Note: the PDK is modified. The flow below ran on ASAP7 with modified .lib files, in which the cells' delays, pin capacitances and power were randomly rescaled. The results are therefore not those of the original ASAP7. The other PDK files (.lef, .gds, wire RC) are unchanged.

==> src/rtl/calc1_pkg.sv <==
// calc1_pkg: definitions shared by the calc1 requester-port driver and its FIFO.
//   - command and response code constants of the calc1 core
//   - port-driver FSM state encoding
//   - the 68-bit request entry {cmd, op1, op2} (bit 0 of each field is the MSB)
package calc1_pkg;

    localparam logic [0:3] CMD_NOP = 4'd0;
    localparam logic [0:3] CMD_ADD = 4'd1;
    localparam logic [0:3] CMD_SUB = 4'd2;
    localparam logic [0:3] CMD_SHL = 4'd5;
    localparam logic [0:3] CMD_SHR = 4'd6;

    localparam logic [0:1] RSP_NONE = 2'd0;
    localparam logic [0:1] RSP_OK   = 2'd1;
    localparam logic [0:1] RSP_ERR  = 2'd2;
    localparam logic [0:1] RSP_INT  = 2'd3;

    typedef enum logic [2:0] {
        ST_IDLE,
        ST_SEND1,
        ST_SEND2,
        ST_WAIT,
        ST_DONE
    } calc1_state_t;

    typedef struct packed {
        logic [0:3]  cmd;
        logic [0:31] op1;
        logic [0:31] op2;
    } calc1_req_t;

endpackage

==> src/rtl/calc1_req_fifo.sv <==
// calc1_req_fifo: synchronous request FIFO, DEPTH entries (power of two, >= 2).
// Ports:
//   c_clk      - clock, rising edge
//   reset      - asynchronous active-low; empties the FIFO
//   push       - write push_data (ignored when full)
//   push_data  - request entry to store
//   pop        - drop the head entry (ignored when empty)
//   head       - current head entry, valid whenever empty = 0
//   full/empty - decoded from the occupancy count register
// The head is read asynchronously from the storage array so the driver can
// capture it on the same edge that pops it.
module calc1_req_fifo
    import calc1_pkg::*;
#(
    parameter int DEPTH = 4
) (
    input  logic       c_clk,
    input  logic       reset,
    input  logic       push,
    input  calc1_req_t push_data,
    input  logic       pop,
    output calc1_req_t head,
    output logic       full,
    output logic       empty
);

    localparam int PTR_W = $clog2(DEPTH);
    localparam logic [PTR_W:0] FULL_COUNT = (PTR_W + 1)'(DEPTH);

    calc1_req_t mem [DEPTH];

    logic [PTR_W-1:0] wr_ptr_reg;
    logic [PTR_W-1:0] rd_ptr_reg;
    logic [PTR_W:0]   count_reg;
    logic             push_ok;
    logic             pop_ok;

    assign full    = (count_reg == FULL_COUNT);
    assign empty   = (count_reg == '0);
    assign push_ok = push && !full;
    assign pop_ok  = pop && !empty;
    assign head    = mem[rd_ptr_reg];

    // Storage carries no reset; stale contents are unreachable once the
    // pointers and count are cleared.
    always_ff @(posedge c_clk) begin
        if (push_ok) begin
            mem[wr_ptr_reg] <= push_data;
        end
    end

    always_ff @(posedge c_clk or negedge reset) begin
        if (!reset) begin
            wr_ptr_reg <= '0;
            rd_ptr_reg <= '0;
            count_reg  <= '0;
        end else begin
            if (push_ok) begin
                wr_ptr_reg <= wr_ptr_reg + PTR_W'(1);
            end
            if (pop_ok) begin
                rd_ptr_reg <= rd_ptr_reg + PTR_W'(1);
            end
            case ({push_ok, pop_ok})
                2'b10:   count_reg <= count_reg + (PTR_W + 1)'(1);
                2'b01:   count_reg <= count_reg - (PTR_W + 1)'(1);
                default: count_reg <= count_reg;
            endcase
        end
    end

endmodule

==> src/rtl/calc1_port_driver.sv <==
// calc1_port_driver: request sequencer for one calc1 requester port.
// Buffers complete operations, drives each onto the two-cycle calc1 request
// protocol (cmd+op1, then op2), waits for the port response or a timeout and
// returns the completion on a valid/ready interface.
// Parameters: DEPTH (FIFO entries, power of two >= 2), TIMEOUT (WAIT cycles
// before a timeout completion, >= 2), CNT_W (counter width, 2**CNT_W > TIMEOUT).
// Ports:
//   c_clk, reset                   - clock, async active-low reset
//   in_valid/in_ready/in_cmd/in_op1/in_op2 - upstream operation interface
//   req_cmd_out, req_data_out      - to calc1 reqN_cmd_in / reqN_data_in
//   resp_in, data_in               - from calc1 out_respN / out_dataN
//   rsp_valid/rsp_ready/rsp_code/rsp_data/rsp_timeout - completion interface
//   err_spurious                   - sticky: response seen outside WAIT
module calc1_port_driver
    import calc1_pkg::*;
#(
    parameter int DEPTH   = 4,
    parameter int TIMEOUT = 64,
    parameter int CNT_W   = 8
) (
    input  logic        c_clk,
    input  logic        reset,
    input  logic        in_valid,
    output logic        in_ready,
    input  logic [0:3]  in_cmd,
    input  logic [0:31] in_op1,
    input  logic [0:31] in_op2,
    output logic [0:3]  req_cmd_out,
    output logic [0:31] req_data_out,
    input  logic [0:1]  resp_in,
    input  logic [0:31] data_in,
    output logic        rsp_valid,
    input  logic        rsp_ready,
    output logic [0:1]  rsp_code,
    output logic [0:31] rsp_data,
    output logic        rsp_timeout,
    output logic        err_spurious
);

    calc1_state_t state_reg;
    logic [0:31]  op2_reg;
    logic [CNT_W-1:0] cnt_reg;

    calc1_req_t fifo_in;
    calc1_req_t fifo_head;
    logic       fifo_full;
    logic       fifo_empty;
    logic       fifo_pop;

    assign fifo_in  = '{cmd: in_cmd, op1: in_op1, op2: in_op2};
    assign in_ready = !fifo_full;
    // The only pop point is the IDLE -> SEND1 transition.
    assign fifo_pop = (state_reg == ST_IDLE) && !fifo_empty;

    calc1_req_fifo #(
        .DEPTH(DEPTH)
    ) u_fifo (
        .c_clk    (c_clk),
        .reset    (reset),
        .push     (in_valid),
        .push_data(fifo_in),
        .pop      (fifo_pop),
        .head     (fifo_head),
        .full     (fifo_full),
        .empty    (fifo_empty)
    );

    always_ff @(posedge c_clk or negedge reset) begin
        if (!reset) begin
            state_reg    <= ST_IDLE;
            op2_reg      <= '0;
            cnt_reg      <= '0;
            req_cmd_out  <= CMD_NOP;
            req_data_out <= '0;
            rsp_valid    <= 1'b0;
            rsp_code     <= RSP_NONE;
            rsp_data     <= '0;
            rsp_timeout  <= 1'b0;
            err_spurious <= 1'b0;
        end else begin
            // Only one request is outstanding, so any response outside WAIT
            // (including a late one after a timeout) is unexpected.
            if (resp_in != RSP_NONE && state_reg != ST_WAIT) begin
                err_spurious <= 1'b1;
            end

            case (state_reg)
                ST_IDLE: begin
                    if (!fifo_empty) begin
                        op2_reg      <= fifo_head.op2;
                        req_cmd_out  <= fifo_head.cmd;
                        req_data_out <= fifo_head.op1;
                        state_reg    <= ST_SEND1;
                    end
                end
                ST_SEND1: begin
                    req_cmd_out  <= CMD_NOP;
                    req_data_out <= op2_reg;
                    state_reg    <= ST_SEND2;
                end
                ST_SEND2: begin
                    req_data_out <= '0;
                    cnt_reg      <= '0;
                    state_reg    <= ST_WAIT;
                end
                ST_WAIT: begin
                    cnt_reg <= cnt_reg + CNT_W'(1);
                    // Response is checked first so it wins a tie with the timeout.
                    if (resp_in != RSP_NONE) begin
                        rsp_valid   <= 1'b1;
                        rsp_code    <= resp_in;
                        rsp_data    <= data_in;
                        rsp_timeout <= 1'b0;
                        state_reg   <= ST_DONE;
                    end else if (cnt_reg == CNT_W'(TIMEOUT - 1)) begin
                        rsp_valid   <= 1'b1;
                        rsp_code    <= RSP_NONE;
                        rsp_data    <= '0;
                        rsp_timeout <= 1'b1;
                        state_reg   <= ST_DONE;
                    end
                end
                ST_DONE: begin
                    if (rsp_ready) begin
                        rsp_valid <= 1'b0;
                        state_reg <= ST_IDLE;
                    end
                end
                default: state_reg <= ST_IDLE;
            endcase
        end
    end

endmodule

==> config.mk <==
export PLATFORM = asap7
export DESIGN_NAME = calc1_port_driver
export DESIGN_NICKNAME = d
export VERILOG_FILES = /design/src/rtl/calc1_pkg.sv /design/src/rtl/calc1_req_fifo.sv /design/src/rtl/calc1_port_driver.sv
export SDC_FILE = /design/constraint.sdc
export NUM_CORES = 1
export LEC_CHECK = 0
export ABC_AREA = 0
export BUFFER_PORTS_ARGS = -buffer_cell BUFx4_ASAP7_75t_R
export CORE_MARGIN = 1
export CORE_UTILIZATION = 54
export CORNER = TC
export DETAILED_ROUTE_END_ITERATION = 8
export GPL_TIMING_DRIVEN = 0
export PLACE_DENSITY = 0.78
export SKIP_CTS_REPAIR_TIMING = 1
export SLEW_MARGIN = 15
export SYNTH_ARGS = -nofsm -noshare
export SYNTH_HDL_FRONTEND = slang
export SYNTH_SLANG_ARGS = --single-unit
export TC_NLDM_LIB_FILES = /design/modified/asap7sc7p5t_AO_RVT_TT_nldm_211120.lib /design/modified/asap7sc7p5t_INVBUF_RVT_TT_nldm_220122.lib /design/modified/asap7sc7p5t_OA_RVT_TT_nldm_211120.lib /design/modified/asap7sc7p5t_SIMPLE_RVT_TT_nldm_211120.lib /design/modified/asap7sc7p5t_SEQ_RVT_TT_nldm_220123.lib
==> constraint.sdc <==
# times in ps, capacitances in fF
create_clock -name c_clk -period 334 [get_ports c_clk]
set_input_delay 0 -clock c_clk [delete_from_list [all_inputs] [get_ports c_clk]]
set_output_delay 0 -clock c_clk [all_outputs]
set_load 1 [all_outputs]
==> asap7_excerpts/config.mk <==
# From asap7/config.mk (excerpt)
# A value set with ?= is a default, which the design's own settings replace.
export DONT_USE_CELLS          = *x1p*_ASAP7* *xp*_ASAP7*
export DONT_USE_CELLS          += SDF* ICG*
export IO_PLACER_H             ?= M4
export IO_PLACER_V             ?= M5
export PLACE_DENSITY ?= 0.60
export MIN_ROUTING_LAYER       ?= M2
export MIN_CLK_ROUTING_LAYER   ?= M4
export MAX_ROUTING_LAYER       ?= M7
==> asap7_excerpts/tech.lef <==
# From asap7/lef/asap7_tech_1x_201209.lef (excerpt)
LAYER M2
  TYPE ROUTING ;
  DIRECTION HORIZONTAL ;
  WIDTH 0.018 ;
  PITCH 0.045 0.036 ;
END M2
LAYER M3
  TYPE ROUTING ;
  DIRECTION VERTICAL ;
  PITCH 0.036 ;
  WIDTH 0.018 ;
END M3
LAYER M4
  TYPE ROUTING ;
  DIRECTION HORIZONTAL ;
  PITCH 0.048 ;
  WIDTH 0.024 ;
END M4
LAYER M5
  TYPE ROUTING ;
  DIRECTION VERTICAL ;
  PITCH 0.048 ;
  WIDTH 0.024 ;
END M5
LAYER M6
  TYPE ROUTING ;
  DIRECTION HORIZONTAL ;
  PITCH 0.064 ;
  WIDTH 0.032 ;
END M6
LAYER M7
  TYPE ROUTING ;
  DIRECTION VERTICAL ;
  PITCH 0.064 ;
  WIDTH 0.032 ;
  TYPE ROUTING ;
  DIRECTION VERTICAL ;
END M7
# From asap7/lef/asap7sc7p5t_28_R_1x_220121a.lef (excerpt)
SITE asap7sc7p5t
  CLASS CORE ;
  SIZE 0.054 BY 0.270 ;
END asap7sc7p5t
==> asap7_excerpts/setRC.tcl <==
# From asap7/setRC.tcl (excerpt)
# Resistance in kohm and capacitance in fF, per um of wire. Final timing uses extracted values instead.
set_layer_rc -layer M2 -resistance 4.62311E-02 -capacitance 1.84542E-01
set_layer_rc -layer M3 -resistance 3.63251E-02 -capacitance 1.53955E-01
set_layer_rc -layer M4 -resistance 2.03083E-02 -capacitance 1.89434E-01
set_layer_rc -layer M5 -resistance 1.93005E-02 -capacitance 1.71593E-01
set_layer_rc -layer M6 -resistance 1.18619E-02 -capacitance 1.76146E-01
set_layer_rc -layer M7 -resistance 1.25311E-02 -capacitance 1.47030E-01
set_wire_rc -signal -resistance 3.23151E-02 -capacitance 1.73323E-01
set_wire_rc -clock -resistance 5.13971E-02 -capacitance 1.44549E-01
==> asap7_excerpts/modified/cells.lib <==
/* Modified .lib (not the original ASAP7 values) */
/* Excerpt of the modified library that the flow read. It holds, for a selection of cell families,
   the type with the most total area after synthesis of run 1. Some cells of the worst setup path
   after synthesis of run 1 are included. Delay tables are given for some arcs of that path, cut to
   the rows and columns near its slews and loads. Where several tables fit an arc's edges, the
   slowest sets its delay; tables that set no delay on this path are left out. Further tables are
   examples, with their first few index points only. Units and nominal conditions, the same in each
   file, are given once. Other cells, attributes and tables are omitted. */
/* /design/modified/asap7sc7p5t_AO_RVT_TT_nldm_211120.lib (modified) */
library (asap7sc7p5t_AO_RVT_TT_nldm_211120) {
  delay_model : table_lookup;
  capacitive_load_unit (1,ff);
  leakage_power_unit : "1pW";
  time_unit : "1ps";
  voltage_unit : "1V";
  input_threshold_pct_fall : 50;
  input_threshold_pct_rise : 50;
  nom_voltage : 0.7;
  output_threshold_pct_fall : 50;
  output_threshold_pct_rise : 50;
  slew_lower_threshold_pct_fall : 10;
  slew_lower_threshold_pct_rise : 10;
  slew_upper_threshold_pct_fall : 90;
  slew_upper_threshold_pct_rise : 90;
  lu_table_template (delay_template_7x7_x1) {
    variable_1 : input_net_transition;
    variable_2 : total_output_net_capacitance;
  }
  power_lut_template (power_template_7x7_x1) {
    variable_1 : input_transition_time;
    variable_2 : total_output_net_capacitance;
  }
  cell (AO21x1_ASAP7_75t_R) {
    area : 0.08748;
    leakage_power () {
      value : 60.6665;
    }
    pin (Y) {
      direction : output;
      function : "(A1 * A2) + (B)";
      timing () {
        related_pin : "A1";
        timing_sense : positive_unate;
        timing_type : combinational;
        cell_rise (delay_template_7x7_x1) {
          index_1 ("5, 10");
          index_2 ("0.72, 1.44, 2.88");
          values ( \
            "21.7088, 25.9696, 33.7121", \
            "23.1512, 27.41, 35.1454" \
          );
        }
      }
      internal_power () {
        related_pin : "B";
        when : "(!A1 * !A2)";
        rise_power (power_template_7x7_x1) {
          index_1 ("5, 10, 20");
          index_2 ("0.72, 1.44, 2.88");
          values ( \
            "0.106126, 0.110382, 0.113867", \
            "0.101758, 0.105774, 0.109387", \
            "0.0974778, 0.100863, 0.105422" \
          );
        }
      }
    }
    pin (A1) {
      direction : input;
      capacitance : 0.756194;
    }
    pin (A2) {
      direction : input;
      capacitance : 0.775227;
    }
    pin (B) {
      direction : input;
      capacitance : 0.776202;
    }
  }
}
/* /design/modified/asap7sc7p5t_INVBUF_RVT_TT_nldm_220122.lib (modified) */
library (asap7sc7p5t_INVBUF_RVT_TT_nldm_211120) {
  lu_table_template (delay_template_7x7_x1) {
    variable_1 : input_net_transition;
    variable_2 : total_output_net_capacitance;
  }
  cell (BUFx2_ASAP7_75t_R) {
    area : 0.0729;
    leakage_power () {
      value : 95.4982;
    }
    pin (Y) {
      direction : output;
      function : "A";
    }
    pin (A) {
      direction : input;
      capacitance : 0.577021;
    }
  }
  cell (BUFx6f_ASAP7_75t_R) {
    area : 0.1458;
    pin (Y) {
      direction : output;
      function : "A";
      timing () {
        related_pin : "A";
        timing_sense : positive_unate;
        timing_type : combinational;
        cell_rise (delay_template_7x7_x1) {
          index_1 ("20, 40");
          index_2 ("2.88, 5.76, 11.52");
          values ( \
            "17.3584, 19.4763, 23.2083", \
            "21.7451, 23.9278, 27.7008" \
          );
        }
      }
    }
    pin (A) {
      direction : input;
      capacitance : 1.2991;
    }
  }
  cell (INVx1_ASAP7_75t_R) {
    area : 0.04374;
    leakage_power () {
      value : 35.8112;
    }
    pin (Y) {
      direction : output;
      function : "!A";
      timing () {
        related_pin : "A";
        timing_sense : negative_unate;
        timing_type : combinational;
        cell_rise (delay_template_7x7_x1) {
          index_1 ("5, 10");
          index_2 ("0.72, 1.44");
          values ( \
            "7.32158, 10.4317", \
            "9.22132, 12.3129" \
          );
        }
      }
    }
    pin (A) {
      direction : input;
      capacitance : 0.750113;
    }
  }
}
/* /design/modified/asap7sc7p5t_OA_RVT_TT_nldm_211120.lib (modified) */
library (asap7sc7p5t_OA_RVT_TT_nldm_211120) {
  lu_table_template (delay_template_7x7_x1) {
    variable_1 : input_net_transition;
    variable_2 : total_output_net_capacitance;
  }
  cell (OA211x2_ASAP7_75t_R) {
    area : 0.11664;
    leakage_power () {
      value : 114.081;
    }
    pin (Y) {
      direction : output;
      function : "(A1 * B * C) + (A2 * B * C)";
      timing () {
        related_pin : "A1";
        timing_sense : positive_unate;
        timing_type : combinational;
        cell_rise (delay_template_7x7_x1) {
          index_1 ("5, 10, 20");
          index_2 ("1.44, 2.88, 5.76");
          values ( \
            "31.259, 36.2338, 44.5396", \
            "32.9333, 37.9142, 46.2102", \
            "36.6109, 41.5739, 49.8454" \
          );
        }
      }
    }
    pin (A1) {
      direction : input;
      capacitance : 0.434402;
    }
    pin (A2) {
      direction : input;
      capacitance : 0.460048;
    }
    pin (B) {
      direction : input;
      capacitance : 0.350493;
    }
    pin (C) {
      direction : input;
      capacitance : 0.359964;
    }
  }
}
/* /design/modified/asap7sc7p5t_SIMPLE_RVT_TT_nldm_211120.lib (modified) */
library (asap7sc7p5t_SIMPLE_RVT_TT_nldm_211120) {
  lu_table_template (delay_template_7x7_x1) {
    variable_1 : input_net_transition;
    variable_2 : total_output_net_capacitance;
  }
  power_lut_template (power_template_7x7_x1) {
    variable_1 : input_transition_time;
    variable_2 : total_output_net_capacitance;
  }
  cell (AND2x2_ASAP7_75t_R) {
    area : 0.08748;
    pin (Y) {
      direction : output;
      function : "(A * B)";
      timing () {
        related_pin : "A";
        timing_sense : positive_unate;
        timing_type : combinational;
        cell_rise (delay_template_7x7_x1) {
          index_1 ("40, 80");
          index_2 ("2.88, 5.76, 11.52");
          values ( \
            "44.7781, 54.1058, 71.3054", \
            "53.0465, 62.4484, 79.7497" \
          );
        }
      }
    }
    pin (A) {
      direction : input;
      capacitance : 0.613824;
    }
    pin (B) {
      direction : input;
      capacitance : 0.668429;
    }
  }
  cell (AND3x1_ASAP7_75t_R) {
    area : 0.08748;
    leakage_power () {
      value : 75.57;
    }
    pin (Y) {
      direction : output;
      function : "(A * B * C)";
      internal_power () {
        related_pin : "C";
        rise_power (power_template_7x7_x1) {
          index_1 ("5, 10, 20");
          index_2 ("0.72, 1.44");
          values ( \
            "0.16057, 0.167574", \
            "0.15529, 0.161973", \
            "0.147506, 0.153569" \
          );
        }
      }
    }
    pin (A) {
      direction : input;
      capacitance : 0.748989;
    }
    pin (B) {
      direction : input;
      capacitance : 0.702329;
    }
    pin (C) {
      direction : input;
      capacitance : 0.701408;
    }
  }
  cell (NAND2x1_ASAP7_75t_R) {
    area : 0.08748;
    leakage_power () {
      value : 74.8131;
    }
    pin (Y) {
      direction : output;
      function : "(!A) + (!B)";
      timing () {
        related_pin : "A";
        timing_sense : negative_unate;
        timing_type : combinational;
        cell_rise (delay_template_7x7_x1) {
          index_1 ("5, 10, 20");
          index_2 ("0.72, 1.44");
          values ( \
            "10.0658, 12.9411", \
            "11.7297, 14.6994", \
            "15.2782, 18.1919" \
          );
        }
      }
    }
    pin (A) {
      direction : input;
      capacitance : 1.29714;
    }
    pin (B) {
      direction : input;
      capacitance : 1.29733;
    }
  }
  cell (NOR2x1_ASAP7_75t_R) {
    area : 0.08748;
    leakage_power () {
      value : 38.5695;
    }
    pin (Y) {
      direction : output;
      function : "(!A * !B)";
      timing () {
        related_pin : "A";
        timing_sense : negative_unate;
        timing_type : combinational;
        cell_rise (delay_template_7x7_x1) {
          index_1 ("5, 10");
          index_2 ("0.72, 1.44, 2.88");
          values ( \
            "13.0096, 16.9424, 24.69", \
            "15.1173, 19.0811, 26.869" \
          );
        }
      }
    }
    pin (A) {
      direction : input;
      capacitance : 0.941278;
    }
    pin (B) {
      direction : input;
      capacitance : 0.956149;
    }
  }
  cell (OR3x1_ASAP7_75t_R) {
    area : 0.08748;
    leakage_power () {
      value : 48.4054;
    }
    pin (Y) {
      direction : output;
      function : "(A) + (B) + (C)";
      timing () {
        related_pin : "A";
        timing_sense : positive_unate;
        timing_type : combinational;
        cell_rise (delay_template_7x7_x1) {
          index_1 ("5, 10, 20");
          index_2 ("0.72, 1.44, 2.88");
          values ( \
            "14.9013, 18.3288, 24.8424", \
            "16.778, 20.1991, 26.723", \
            "19.998, 23.4274, 29.9584" \
          );
        }
      }
    }
    pin (A) {
      direction : input;
      capacitance : 0.703896;
    }
    pin (B) {
      direction : input;
      capacitance : 0.658144;
    }
    pin (C) {
      direction : input;
      capacitance : 0.658484;
    }
  }
  cell (TIEHIx1_ASAP7_75t_R) {
    area : 0.04374;
    leakage_power () {
      value : 0.36827;
    }
    pin (H) {
      direction : output;
      function : "1";
    }
  }
  cell (XNOR2x2_ASAP7_75t_R) {
    area : 0.16038;
    leakage_power () {
      value : 101.711;
    }
    pin (Y) {
      direction : output;
      function : "(A * B) + (!A * !B)";
      timing () {
        related_pin : "B";
        timing_sense : negative_unate;
        timing_type : combinational;
        when : "!A";
        cell_rise (delay_template_7x7_x1) {
          index_1 ("10, 20");
          index_2 ("1.44, 2.88, 5.76");
          values ( \
            "46.9851, 52.1681, 61.6606", \
            "51.7011, 56.9233, 66.418" \
          );
        }
      }
    }
    pin (A) {
      direction : input;
      capacitance : 0.885116;
    }
    pin (B) {
      direction : input;
      capacitance : 0.855717;
    }
  }
}
/* /design/modified/asap7sc7p5t_SEQ_RVT_TT_nldm_220123.lib (modified) */
library (asap7sc7p5t_SEQ_RVT_TT_nldm_220123) {
  lu_table_template (delay_template_7x7) {
    variable_1 : input_net_transition;
    variable_2 : total_output_net_capacitance;
  }
  power_lut_template (passive_power_template_7x1) {
    variable_1 : input_transition_time;
  }
  cell (DFFASRHQNx1_ASAP7_75t_R) {
    area : 0.37908;
    pin (QN) {
      direction : output;
      function : "IQN";
      timing () {
        related_pin : "CLK";
        timing_sense : non_unate;
        timing_type : rising_edge;
        cell_rise (delay_template_7x7) {
          index_1 ("5, 10");
          index_2 ("0.72, 1.44");
          values ( \
            "72.3133, 79.6264", \
            "74.7451, 82.0558" \
          );
        }
      }
    }
    pin (CLK) {
      direction : input;
      capacitance : 0.509189;
    }
    pin (D) {
      direction : input;
      capacitance : 0.617847;
    }
    pin (RESETN) {
      direction : input;
      capacitance : 0.813769;
    }
    pin (SETN) {
      direction : input;
      capacitance : 1.1874;
    }
    ff (IQN,IQNN) {
      clear : "!SETN";
      clocked_on : "CLK";
      next_state : "!D";
      preset : "!RESETN";
    }
  }
  cell (DFFHQNx1_ASAP7_75t_R) {
    area : 0.2916;
    leakage_power () {
      value : 98.7869;
    }
    pin (QN) {
      direction : output;
      function : "IQN";
    }
    pin (CLK) {
      direction : input;
      capacitance : 0.52221;
      internal_power () {
        when : "(!D * !QN)";
        fall_power (passive_power_template_7x1) {
          index_1 ("5, 10");
          values ( \
            "0.711558, 0.707302" \
          );
        }
      }
    }
    pin (D) {
      direction : input;
      capacitance : 0.614704;
    }
    ff (IQN,IQNN) {
      clocked_on : "CLK";
      next_state : "!D";
    }
  }
}
The following results are with the modified .lib, not the original.
# == Yosys cells after proc, flatten, opt, wreduce, memory -nomap -nowiden ==
# Memory sizes are Yosys's and may differ from the RTL's.
# Index checks and enable logic that the tools add are counted.
# totals
ff_bits,123
mem_bits_rw,272
inputBits,106
output_inout_bits,74
elab_cells,75
memories,1
# classes
n_addsub,5
n_eq_ne,12
n_mux,22
bitwise_logic,1
reduce_logical,21
# mem_list
name,depth,word_bits,rd,rd_clocked_by_memory_dff,wr,line_no,source
u_fifo.mem,4,68,1,0,1,calc1_req_fifo.sv:30,calc1_req_t mem [DEPTH];
# op_table
operator,count
$mux 32,3
$pmux 32 s3,1
$pmux 8 s2,1
$pmux 3 s5,1
$mux 3,4
$reduce_bool 2->1,6
$add 8x1->8 const B,1
$eq 8x6->1 const B,1
$pmux 4 s2,1
$reduce_and 2->1,4
$eq 3x2->1 const B,2
$eq 3x3->1 const B,2
$logic_not 3->1,2
$mux 1,6
$pmux 3 s2,1
$reduce_and 3->1,2
$add 2x1->2 const B,2
$logic_and 1x1->1,4
$mux 2,2
$mux 4,1
$ne 2x2->1 const B,2
$add 3x1->3 const B,1
$eq 3x1->1 const B,1
$ne 3x2->1 const B,1
8 further kinds,9

# == Longest topological paths before layout ==
# Gate-level depths: netlist of run 1.
# depth
ltp_word,6
depth_mapped,8

# == Cells and area by module ==
# Synthesis of run 1 repeated with hierarchy kept, for this count alone.
# hier_totals
cells_unflattened,1943
area_unflattened_um2,260.326
# by_module_without_submodules
module,instances,cells_per_inst,area_each_um2,seq_area_each_um2
calc1_req_fifo,1,1452,182.877,81.969
calc1_port_driver,1,491,77.449,43.973

# == Worst setup path after synthesis of run 1 ==
# No wires, ideal clock.
# synth_path
path_kind,register -> register
from,register state_reg[0]
to,register u_fifo.count_reg[0]
setup_ps,32.8
arrival_time_ps,315.9
required_ps,301.2
slack_ps,-14.7
path_stages_with_launch,6
synth_period_minus_slack_ps,348.7
cell_sequence,DFFASRHQNx1 -> BUFx6f -> AND3x2 -> AND2x2 -> XNOR2x2 -> XNOR2x2
# synth_between
elab_chain_cells,5
word_cells_on_any_way,7
# synth_rtl
element,line_no,source
from (decl),calc1_port_driver.sv:40,calc1_state_t state_reg;
from (signal assigned),calc1_port_driver.sv:70,state_reg <= ST_IDLE;
from (signal assigned),calc1_port_driver.sv:93,state_reg <= ST_SEND1;
from (signal assigned),calc1_port_driver.sv:99,state_reg <= ST_SEND2;
$logic_not 3->1 (*),calc1_port_driver.sv:53,assign fifo_pop = (state_reg == ST_IDLE) && !fifo_empty;
$logic_and 1x1->1 (*),calc1_port_driver.sv:53,
$logic_and 1x1->1 (*),calc1_req_fifo.sv:41,assign pop_ok = pop && !empty;
$eq 2x1->1 or $eq 2x2->1 (tied branches),calc1_req_fifo.sv:64,"case ({push_ok, pop_ok})"
$pmux 3 s2 or $reduce_bool 2->1 (tied branches),-,
to (signal assigned),calc1_req_fifo.sv:65,2'b10: count_reg <= count_reg + (PTR_W + 1)'(1);
to (signal assigned),calc1_req_fifo.sv:66,2'b01: count_reg <= count_reg - (PTR_W + 1)'(1);
to (signal assigned),calc1_req_fifo.sv:67,default: count_reg <= count_reg;
to (decl),calc1_req_fifo.sv:34,logic [PTR_W:0] count_reg;
# Every way passes the cells marked *; elsewhere a longest branch is shown, timed or not.
# A chain may end at the register's enable or synchronous reset.

# == Worst setup path in the final report of run 1 ==
# layout_path
from,register cnt_reg[0]
to,register rsp_data[25] (netlist bit)
# layout_between
elab_chain_cells,3
# layout_rtl
element,line_no,source
from (decl),calc1_port_driver.sv:42,logic [CNT_W-1:0] cnt_reg;
from (signal assigned),calc1_port_driver.sv:107,cnt_reg <= cnt_reg + CNT_W'(1);
$eq 8x6->1,calc1_port_driver.sv:115,end else if (cnt_reg == CNT_W'(TIMEOUT - 1)) begin
$reduce_bool 2->1 (no line),-,
$reduce_and 2->1 (no line),-,
to (signal assigned),calc1_port_driver.sv:112,rsp_data <= data_in;
to (decl),calc1_port_driver.sv:35,"output logic [0:31] rsp_data,"
# No other way between the ends.

# == Cells and area after synthesis of run 1, for the excerpt's cell types ==
# synth_cell_usage
lib_cell,count,area_um2
DFFHQNx1,272,79.315
DFFASRHQNx1,123,46.627
AO21x1,295,25.807
AND3x1,284,24.844
INVx1,368,16.096
OA211x2,115,13.414
NAND2x1,140,12.247
BUFx2,155,11.300
NOR2x1,67,5.861
OR3x1,17,1.487
XNOR2x2,7,1.123
BUFx6f,5,0.729
AND2x2,3,0.262
TIEHIx1,1,0.044
types not in the excerpt (16),222,26.200
total,2074,265.356

# == Worst setup path after synthesis of run 1, arc by arc ==
# No wires, ideal clock.
# synth_path_start
path_kind,register -> register
launch_clock_arrival_ps,0.0
# synth_arcs
lib_cell,arc,edges,input_transition_ps,load_cap_fF,cell_delay_ps,t_out_ps
DFFASRHQNx1,CLK to QN,rise to rise,0.0,1.30,75.8,75.8
BUFx6f,A to Y,rise to rise,35.1,7.48,24.0,99.7
AND3x2,A to Y,rise to rise,14.0,5.91,59.9,159.6
AND2x2,A to Y,rise to rise,49.8,3.19,47.8,207.4
XNOR2x2,A to Y,rise to fall,30.1,0.76,61.9,269.3
XNOR2x2,B to Y,fall to rise,15.4,0.62,46.6,315.9
# synth_path_end
arrival_time_ps,315.9
required_ps,301.2
slack_ps,-14.7

The following results are with the modified .lib, not the original.
==> impl_results.md, run 1 <==
* Simple-gate area share of the yosys netlist at 0.174
* Final setup viols at 32
* R2R depth at 6
* Reg with most FFs: u_fifo.mem
* Drt via density at 7.52
* HPWL after detailed placement at 4890 um
* Hold Crit Depth at 5
* Row cnt at 81
* Number of global-route vias before repair at 17900
* Netlist cell types at 30
* TritonCTS Buffers at 21
* Diode count at 0
* Syn. warnings at 1
* IO Port Bufs at 179
* Avg Synthesized Cell Area at 0.128 um^2
* Dominant cells by area after synthesis: DFFHQNx1 30%, DFFASRHQNx1 18%, AO21x1 9.7%
* M3 usage at 0.278
* M2 Usage GRT at 0.320
* CTS Sinks at 395
* Pint at 0.00665 W
* Critical-path top delay cell: DFFASRHQNx1
* DRT iter0 DRCs at 646
* Switching pwr at 0.00348 W
* Failing checks: setup timing
* Fin. Hold Viols at 0
* CP max FO at 10
* TritonCTS clock tree: built
* Most used cell, CP: BUFx6f
* CP cell instances: BUFx6f -> OR5x1 -> OR4x1 -> OR2x6 -> BUFx6f -> AO32x1
* Endpoint class of the critical path: register
* Die Wd at 24.2 um
* Reg power frac at 0.358
* Crit Path Class: reg -> reg
* Worst flop-to-flop path endpoint: rsp_data[25]$_DFFE_PN0P_
* Worst-Margin Slew at 187 ps
* Status: finished, violations left
* Leading area contributor after synthesis: DFFHQNx1
* DRT Wirelength at 7540 um
* Sequential share of the synthesized area at 0.475
* Overall global routing resource usage at 0.135
* Final Worst Setup Slack at -18.7 ps
* Final min period at 353 ps
* Main combinational cell family by area after synthesis: compound AO/OA/AOI/OAI gates
* Worst-path clk slew at 18 ps
* Yosys top cell area share at 0.299
* Drt drc at 0
* Max_cap viols at 0
* Gate Count Post-Synth at 2074
* Max clock buf depth at 3
* R2R Setup Slk at -19 ps
* Peak VDD IR at 0.0118 V
* Critical path buffers and inverters at 2
* I/O Pins at 180
* CTS Root Cell: BUFx8
* Clk pwr share at 0.117
* GP Congestion at 0.609
* Die height at 24.2 um
* Static leakage at 165 nW
* Max reg flops at 272
* TritonRoute pass-1 iters at 4
* Worst skew pair latency at 88 ps
* Combinational share of power at 0.525
* CP max stage delay at 87 ps
* FF+latch count, synth at 395
* Area Overhead vs Synth at 26.8%
* Hold Crit Class: in -> reg
* Die ar. at 584 um^2
* Initial Util at 0.548
* Slew Limit Fails at 0
* Part of the cycle the worst path needs at 1.06
* Fin util at 0.695
* Critical R2R Launch: cnt_reg[0]$_DFFE_PN0P_
* Wire per inst at 2.54 um
* Final #Nets at 2896
* Via count at 22300
* Crit path max-delay family: simple AND/OR/NAND/NOR gates
* Post-Synthesis Cell Area at 265 um^2
* Gr busiest metal: M2
* Required time of the worst setup path at 407 ps
* Core area at 484 um^2
* Post-synthesis adder-cell area fraction at 0
* Hold Crit Endpoint: u_fifo.mem[1][17]$_DFFE_PP_
* PwrDens at 30100 nW/um^2
* Worst clock skew at 10.8 ps
* Hold WS at 0.166 ps
* Critical path arrival at 426 ps
* Layout cell share with drive strength beyond 1 at 0.356
* Hold Path Origin: in_op2[14]
* Compound-Gate Fraction of Synth Area at 0.233
* Max-slew headroom at the worst pin at 0.416
* RSZ-0062 raised after global routing: true
* Worst setup SP type: register
* F_max at 2830 MHz
* Largest net degree at the start of global routing at 50
* M4 Use GR at 0.0378
* Net Sw Frac at 0.343
* Xor and xnor fraction of the mapped netlist area at 0.00604
* Grt ovf at 0
* Fillers at 2282
* ANT nets after route at 0
* # H-tree levels at 1
* First-pass GRT wire length at 10000 um
## logic make-up (layout without fill, tap and decap cells)
logic type | count (synthesis) | after routing
AO/OA/AOI/OAI | 599 | 599
buffers and inverters | 544 | 1153
AND/OR/NAND/NOR | 525 | 525
flip-flops | 395 | 395
XOR/XNOR | 10 | 10
other | 1 | 123
## per-stage QoR
stage / power, W / setup WS [ps] / TNS (ps) / instance area, um^2 / cells
after floorplan: 0.00758 / 1.17 / 0 / 271 / 2196
after global placement: 0.00843 / -43.2 / -7794 / 294 / 2537
after detailed placement: 0.00849 / -43.4 / -8649 / 295 / 2539
after CTS: 0.00964 / -50.6 / -8867 / 303 / 2577
after global routing: 0.0103 / -23.7 / -538 / 336 / 2967
final: 0.0101 / -18.7 / -410 / 336 / 2967
## cells in the mapped netlist, drive strengths merged
cell type and count:
DFFASRHQN 123, AOI21 1, AND2 3, NAND3 1, AND3 285, AND4 2
AO21 295, OA21 63, OR3 17, OR4 3, NAND2 140, NOR2 67
AOI22 32, XNOR2 7, AO221 21, OR5 4, XOR2 3, OAI21 36
TIEHI 1, OA211 115, OR2 3, BUF 176, DFFHQN 272, OA33 2
AO32 34, INV 368
## tightest hold or removal path: cells and delay by family
family	cells	cell delay (ps)
AOI/OAI and AO/OA	1	25
buffers and inverters	3	54
and+or+nand+nor	1	25
## routing by layer
metal,routed length [um],share of wire
M2,2370,0.31
M7,6,0.00080
M6,8,0.0011
M3,3760,0.50
M5,212,0.028
M4,1180,0.16
## layout by cell type (no fill, tap or decap), drive strengths merged, types with 2 or more instances in the layout
cell and n:
DFFASRHQN 123, OR3 17, INV 372, XOR2 3, OAI21 36, OA21 63, AND3 285, DFFHQN 272
AND2 3, NOR2 67, AO221 21, OR2 3, AND4 2, XNOR2 7, OA211 115, TIEHI 123
AO32 34, OR4 3, NAND2 140, AOI22 32, OR5 4, AO21 295, OA33 2, BUF 780
## cell type report
cell class	instances	area, um^2	area share
Multi-Input combinational cell	1134	111	0.329
Sequential cell	395	126	0.374
Timing Repair Buffer	572	48.9	0.145
Tie cell	123	5.38	0.0160
Clock inverter	5	0.569	0.00169
Buffer	175	15.8	0.0470
Tap cell	162	4.72	0.0140
Clock buffer	33	8.15	0.0242
Inverter	368	16.1	0.0480
## worst max path at each step
| stage | startpoint | to | slack, ps | cells after the start |
|---|---|---|---|---|
| 2_1_floorplan | u_fifo.count_reg[1]$_DFFE_PN0P_ | u_fifo.count_reg[0]$_DFFE_PN0P_ | 1 | 5 |
| 3_3_place_gp | u_fifo.count_reg[1]$_DFFE_PN0P_ | u_fifo.mem[0][47]$_DFFE_PP_ | -43 | 8 |
| 3_5_place_dp | u_fifo.count_reg[1]$_DFFE_PN0P_ | u_fifo.mem[0][51]$_DFFE_PP_ | -43 | 8 |
| 4_1_cts | state_reg[1]$_DFFE_PN0P_ | req_data_out[14]$_DFFE_PN0P_ | -51 | 6 |
| 5_1_grt | state_reg[1]$_DFFE_PN0P_ | rsp_data[13]$_DFFE_PN0P_ | -24 | 5 |
| 6_report | cnt_reg[0]$_DFFE_PN0P_ | rsp_data[25]$_DFFE_PN0P_ | -19 | 6 |
## power by group through the flow
stage          clock (W)  combinational [W]  sequential [W]
6_report         0.00118            0.00532         0.00362
5_1_grt          0.00122            0.00547         0.00365
4_1_cts          0.00118            0.00484         0.00362
3_5_place_dp           0            0.00482         0.00367
3_3_place_gp           0            0.00476         0.00366
2_1_floorplan          0            0.00397         0.00361
No activity file was read; power rests on OpenSTA's default activity.
==> inputs of run 2 (changes only) <==
--- a/config.mk
+++ b/config.mk
@@ -8,11 +8,11 @@
 export ABC_AREA = 0
 export BUFFER_PORTS_ARGS = -buffer_cell BUFx4_ASAP7_75t_R
 export CORE_MARGIN = 1
-export CORE_UTILIZATION = 54
+export CORE_UTILIZATION = 33
 export CORNER = TC
 export DETAILED_ROUTE_END_ITERATION = 8
 export GPL_TIMING_DRIVEN = 0
-export PLACE_DENSITY = 0.78
+export RECOVER_POWER = 50
 export SKIP_CTS_REPAIR_TIMING = 1
 export SLEW_MARGIN = 15
 export SYNTH_ARGS = -nofsm -noshare
The following results are with the modified .lib, not the original.
==> impl_results.md, run 2 (same netlist as run 1, synthesis figures left out) <==
* Status: finished, violations left
* DRT iter0 DRCs at 632
* Hold Path Origin: in_op1[20]
* Wire per inst at 2.53 um
* Row cnt at 104
* Worst-path clk slew at 19 ps
* Endpoint class of the critical path: register
* Worst skew pair latency at 86 ps
* I/O Pins at 180
* Part of the cycle the worst path needs at 1.04
* Max clock buf depth at 3
* Crit Path Class: reg -> reg
* Largest net degree at the start of global routing at 45
* TritonCTS clock tree: built
* Die height at 30.4 um
* Hold Crit Endpoint: u_fifo.mem[3][43]$_DFFE_PP_
* Max reg flops at 272
* PwrDens at 30400 nW/um^2
* Hold Crit Class: in -> reg
* Fin util at 0.433
* DRT Wirelength at 7840 um
* Drt drc at 0
* Worst-Margin Slew at 245 ps
* First-pass GRT wire length at 10700 um
* Die Wd at 30.4 um
* Initial Util at 0.334
* Critical R2R Launch: cnt_reg[0]$_DFFE_PN0P_
* Dpl cell area at 298 um^2
* TritonRoute pass-1 iters at 6
* R2R depth at 6
* Most frequent cells in the layout: 451 x BUFx2, 365 x INVx1, 295 x AO21x1
* Final Worst Setup Slack at -14.2 ps
* Final Instance Area at 344 um^2
* CTS Sinks at 395
* Max-slew headroom at the worst pin at 0.235
* HPWL after detailed placement at 5350 um
* Final setup viols at 47
* IO Port Bufs at 179
* Diode count at 0
* Static leakage at 171 nW
* Fin. Hold Viols at 4
* Worst clock skew at 11.5 ps
* GP Congestion at 0.588
* TritonCTS Buffers at 23
* Layout cell share with drive strength beyond 1 at 0.366
* Worst flop-to-flop path endpoint: rsp_data[25]$_DFFE_PN0P_
* Worst setup SP type: register
* Failing checks: hold timing, setup timing
* CP max FO at 10
* Drt via density at 7.14
* Slew Limit Fails at 0
* Required time of the worst setup path at 408 ps
* ANT nets after route at 0
* Overall global routing resource usage at 0.0931
* Reg with most FFs: u_fifo.mem
* Hold WS at -2.06 ps
* CTS Root Cell: BUFx8
* Number of global-route vias before repair at 17800
* Peak VDD IR at 0.0134 V
* RSZ-0062 raised after global routing: true
* Critical path arrival at 422 ps
* Core area at 795 um^2
* Leading cell type in the layout, fill and taps excluded: BUFx2
* Final min period at 348 ps
* # H-tree levels at 1
* Via count at 22100
* Final #Nets at 2924
* Grt ovf at 0
* Max_cap viols at 0
* Hold Crit Depth at 5
* Die ar. at 921 um^2
* F_max at 2870 MHz
* Area Overhead vs Synth at 29.7%
* R2R Setup Slk at -14 ps
==> run 2: cell types whose count changed in the layout (fill, tap and decap cells not counted), sizes merged <==
cell,before,now
BUF,780,806
INV,372,375
==> run 2: where the power goes <==
part / total (W) / leakage (nW) / switching [W] / internal (W)
Combinational: 0.00563 / 126 / 0.00257 / 0.00306
Sequential: 0.00362 / 35.8 / 0.000446 / 0.00317
Clock: 0.00120 / 9.18 / 0.000541 / 0.000664
Total: 0.0105 / 171 / 0.00356 / 0.00689
==> run 2: area by class of cell <==
cell class	count	area [um^2]
clock buffers	33	8.12
multi-input cells	1134	111
tie cells	123	5.38
repair buffers	598	51.3
flip-flops and latches	395	126
fillers	3874	450
well taps	261	7.61
plain buffers	175	17.7
clock inverters	8	0.802
inverters	368	16.1
==> run 2: layer usage <==
metal,global-route usage,share of wire,wire length [um]
M5,0.0218,0.023,181
M6,0,0.00013,1
M4,0.0295,0.12,956
M2,0.231,0.39,3030
M3,0.174,0.47,3670
M7,0,0,0
==> run 2: worst max path at each step <==
stage	from	endpoint	slack, ps	depth (start not counted)
3_3_place_gp	u_fifo.count_reg[1]$_DFFE_PN0P_	u_fifo.mem[0][51]$_DFFE_PP_	-51	8
3_5_place_dp	state_reg[1]$_DFFE_PN0P_	req_data_out[15]$_DFFE_PN0P_	-53	6
5_1_grt	cnt_reg[0]$_DFFE_PN0P_	rsp_data[25]$_DFFE_PN0P_	-23	6
4_1_cts	state_reg[1]$_DFFE_PN0P_	req_data_out[11]$_DFFE_PN0P_	-63	6
2_1_floorplan	u_fifo.count_reg[1]$_DFFE_PN0P_	u_fifo.count_reg[0]$_DFFE_PN0P_	1	5
6_report	cnt_reg[0]$_DFFE_PN0P_	rsp_data[25]$_DFFE_PN0P_	-14	6
==> run 2: critical path, cell delays in order (launching register included) <==
cell	delay, ps
DFFASRHQNx1	86
BUFx6f	25
OR5x1	64
OR4x1	56
OR2x6	40
BUFx6f	22
AO32x1	42
==> run 2: metrics by stage <==
step / setup slack, ps / total power, W / std cells / setup TNS [ps]
detailed placement: -53.4 / 0.00855 / 2638 / -10621
CTS: -63.3 / 0.00973 / 2679 / -9904
global route: -23.3 / 0.0107 / 3095 / -866
global placement: -50.7 / 0.00851 / 2636 / -9415
finish: -14.2 / 0.0105 / 3095 / -368
floorplan: 1.17 / 0.00758 / 2196 / 0
==> inputs of run 3 (changes only) <==
--- a/config.mk
+++ b/config.mk
@@ -12,6 +12,7 @@
 export CORNER = TC
 export DETAILED_ROUTE_END_ITERATION = 8
 export GPL_TIMING_DRIVEN = 0
+export HOLD_SLACK_MARGIN = 6.0
 export RECOVER_POWER = 50
 export SKIP_CTS_REPAIR_TIMING = 1
 export SLEW_MARGIN = 15
The following results are with the modified .lib, not the original.
==> impl_results.md, run 3 (same netlist as run 1, synthesis figures left out) <==
* Max_cap viols at 0
* Final setup viols at 43
* Worst-Margin Slew at 238 ps
* Worst flop-to-flop path endpoint: rsp_data[22]$_DFFE_PN0P_
* Final min period at 348 ps
* ANT nets after route at 0
* IO Port Bufs at 179
* Total design power at 0.0105 W
* R2R Setup Slk at -14 ps
* Worst skew pair latency at 86 ps
* DRT iter0 DRCs at 610
* R2R depth at 6
* Clk pwr share at 0.115
* Most used cell, CP: BUFx6f
* Max-slew headroom at the worst pin at 0.255
* Crit path from: cnt_reg[0]$_DFFE_PN0P_
* # H-tree levels at 1
* Max reg flops at 272
* Worst setup SP type: register
* Drt drc at 0
* Combinational share of power at 0.539
* Via count at 22200
* Net Sw Frac at 0.341
* Number of global-route vias before repair at 17800
* Static leakage at 173 nW
* Crit Path Class: reg -> reg
* Part of the cycle the worst path needs at 1.04
* Status: finished, violations left
* Critical path arrival at 422 ps
* Wire per inst at 2.51 um
* Overall global routing resource usage at 0.0931
* Fin. Hold Viols at 0
* End of the critical path: rsp_data[22]$_DFFE_PN0P_
* Diode count at 0
* Die ar. at 921 um^2
* Fin util at 0.437
* Switching pwr at 0.00357 W
* Initial Util at 0.334
* Critical R2R Launch: cnt_reg[0]$_DFFE_PN0P_
* CTS Root Cell: BUFx8
* HPWL after detailed placement at 5350 um
* CTS Sinks at 395
* Reg power frac at 0.346
* Worst-path clk slew at 20 ps
* CP max stage delay at 86 ps
* F_max at 2880 MHz
* Required time of the worst setup path at 408 ps
* Grt ovf at 0
* GP Congestion at 0.588
* Final Worst Setup Slack at -13.7 ps
* TritonRoute pass-1 iters at 6
* Core area at 795 um^2
* Slew Limit Fails at 0
* Drt via density at 7.09
* Endpoint class of the critical path: register
* CP max FO at 10
* Hold Crit Class: in -> reg
* Max clock buf depth at 3
* Leading cell type in the layout, fill and taps excluded: BUFx2
* TritonCTS Buffers at 23
* Pint at 0.00690 W
* Area Overhead vs Synth at 30.9%
* I/O Pins at 180
* Final #Nets at 2966
* Fillers at 3856
* PwrDens at 30100 nW/um^2
* Row cnt at 104
* CP cell instances: BUFx6f -> OR5x1 -> OR4x1 -> OR2x6 -> BUFx6f -> AO32x1
* Die height at 30.4 um
* Layout cell share with drive strength beyond 1 at 0.375
* RSZ-0062 raised after global routing: true
* TritonCTS clock tree: built
* Pre-CTS setup slack at -53.4 ps
* Fin Setup TNS at -356 ps
* Largest net degree at the start of global routing at 45
* Reg with most FFs: u_fifo.mem
* Most frequent cells in the layout: 493 x BUFx2, 365 x INVx1, 295 x AO21x1
* Failing checks: setup timing
* Critical-path top delay cell: DFFASRHQNx1
* First-pass GRT wire length at 10700 um
* DRT Wirelength at 7890 um
* Peak VDD IR at 0.0134 V
* Die Wd at 30.4 um
* Worst clock skew at 11.4 ps
==> run 3: cell count changes in the layout (fill, tap and decap cells not counted), sizes merged <==
cell  before  now
BUF      806  848
==> run 3: power by group through the flow <==
stage	combinational (W)	clock [W]	sequential [W]
floorplan	0.00397	0	0.00361
global placement	0.00484	0	0.00367
detailed placement	0.00488	0	0.00367
CTS	0.00490	0.00121	0.00362
global route	0.00583	0.00125	0.00365
finish	0.00564	0.00121	0.00362
==> run 3: area by class of cell <==
| type | count | area, um^2 | area share |
|---|---|---|---|
| Timing Repair Buffer | 640 | 54.4 | 0.156 |
| Inverter | 368 | 16.1 | 0.0465 |
| Tap cell | 261 | 7.61 | 0.0219 |
| Multi-Input combinational cell | 1134 | 111 | 0.320 |
| Clock inverter | 8 | 0.802 | 0.00231 |
| Sequential cell | 395 | 126 | 0.363 |
| Buffer | 175 | 17.7 | 0.0510 |
| Tie cell | 123 | 5.38 | 0.0155 |
| Clock buffer | 33 | 8.12 | 0.0234 |
==> run 3: metal layers <==
layer  GRT usage  routed length, um  share of wire  vias to the layer above
M1             -                  -              -                     8326
M2         0.231               3060           0.39                    12200
M3         0.174               3700           0.47                     1603
M4        0.0295                952           0.12                      145
M5        0.0218                178          0.023                        2
M6             0                  0              0                        0
M7             0                  0              0                        -
==> run 3: worst max-delay path, delay by kind of cell (launching register included) <==
family | cells | cell delay [ps]
AOI/OAI and AO/OA | 1 | 42
and+or+nand+nor | 3 | 159
DFF | 1 | 86
buffers and inverters | 2 | 46
==> run 3: worst min path at each step <==
| stage | start | end | slack [ps] | cells after the start |
|---|---|---|---|---|
| 5_1_grt | in_op2[31] | u_fifo.mem[0][0]$_DFFE_PP_ | 9 | 6 |
| 6_report | in_op2[31] | u_fifo.mem[2][0]$_DFFE_PP_ | 9 | 6 |
| 3_5_place_dp | reset | rsp_data[24]$_DFFE_PN0P_ | 5 | 1 |
| 3_3_place_gp | resp_in[0] | rsp_code[0]$_DFFE_PN0P_ | 33 | 2 |
| 4_1_cts | reset | rsp_data[24]$_DFFE_PN0P_ | -92 | 1 |
| 2_1_floorplan | reset | cnt_reg[0]$_DFFE_PN0P_ | -30 | 0 |
==> run 3: stage by stage <==
stage | instance area, um^2 | hold WS [ps] | instances
detailed placement | 298 | 4.88 | 2638
CTS | 307 | -92.4 | 2679
global route | 347 | 8.73 | 3137
floorplan | 271 | -29.8 | 2196
finish | 347 | 8.71 | 3137
global placement | 297 | 32.8 | 2636
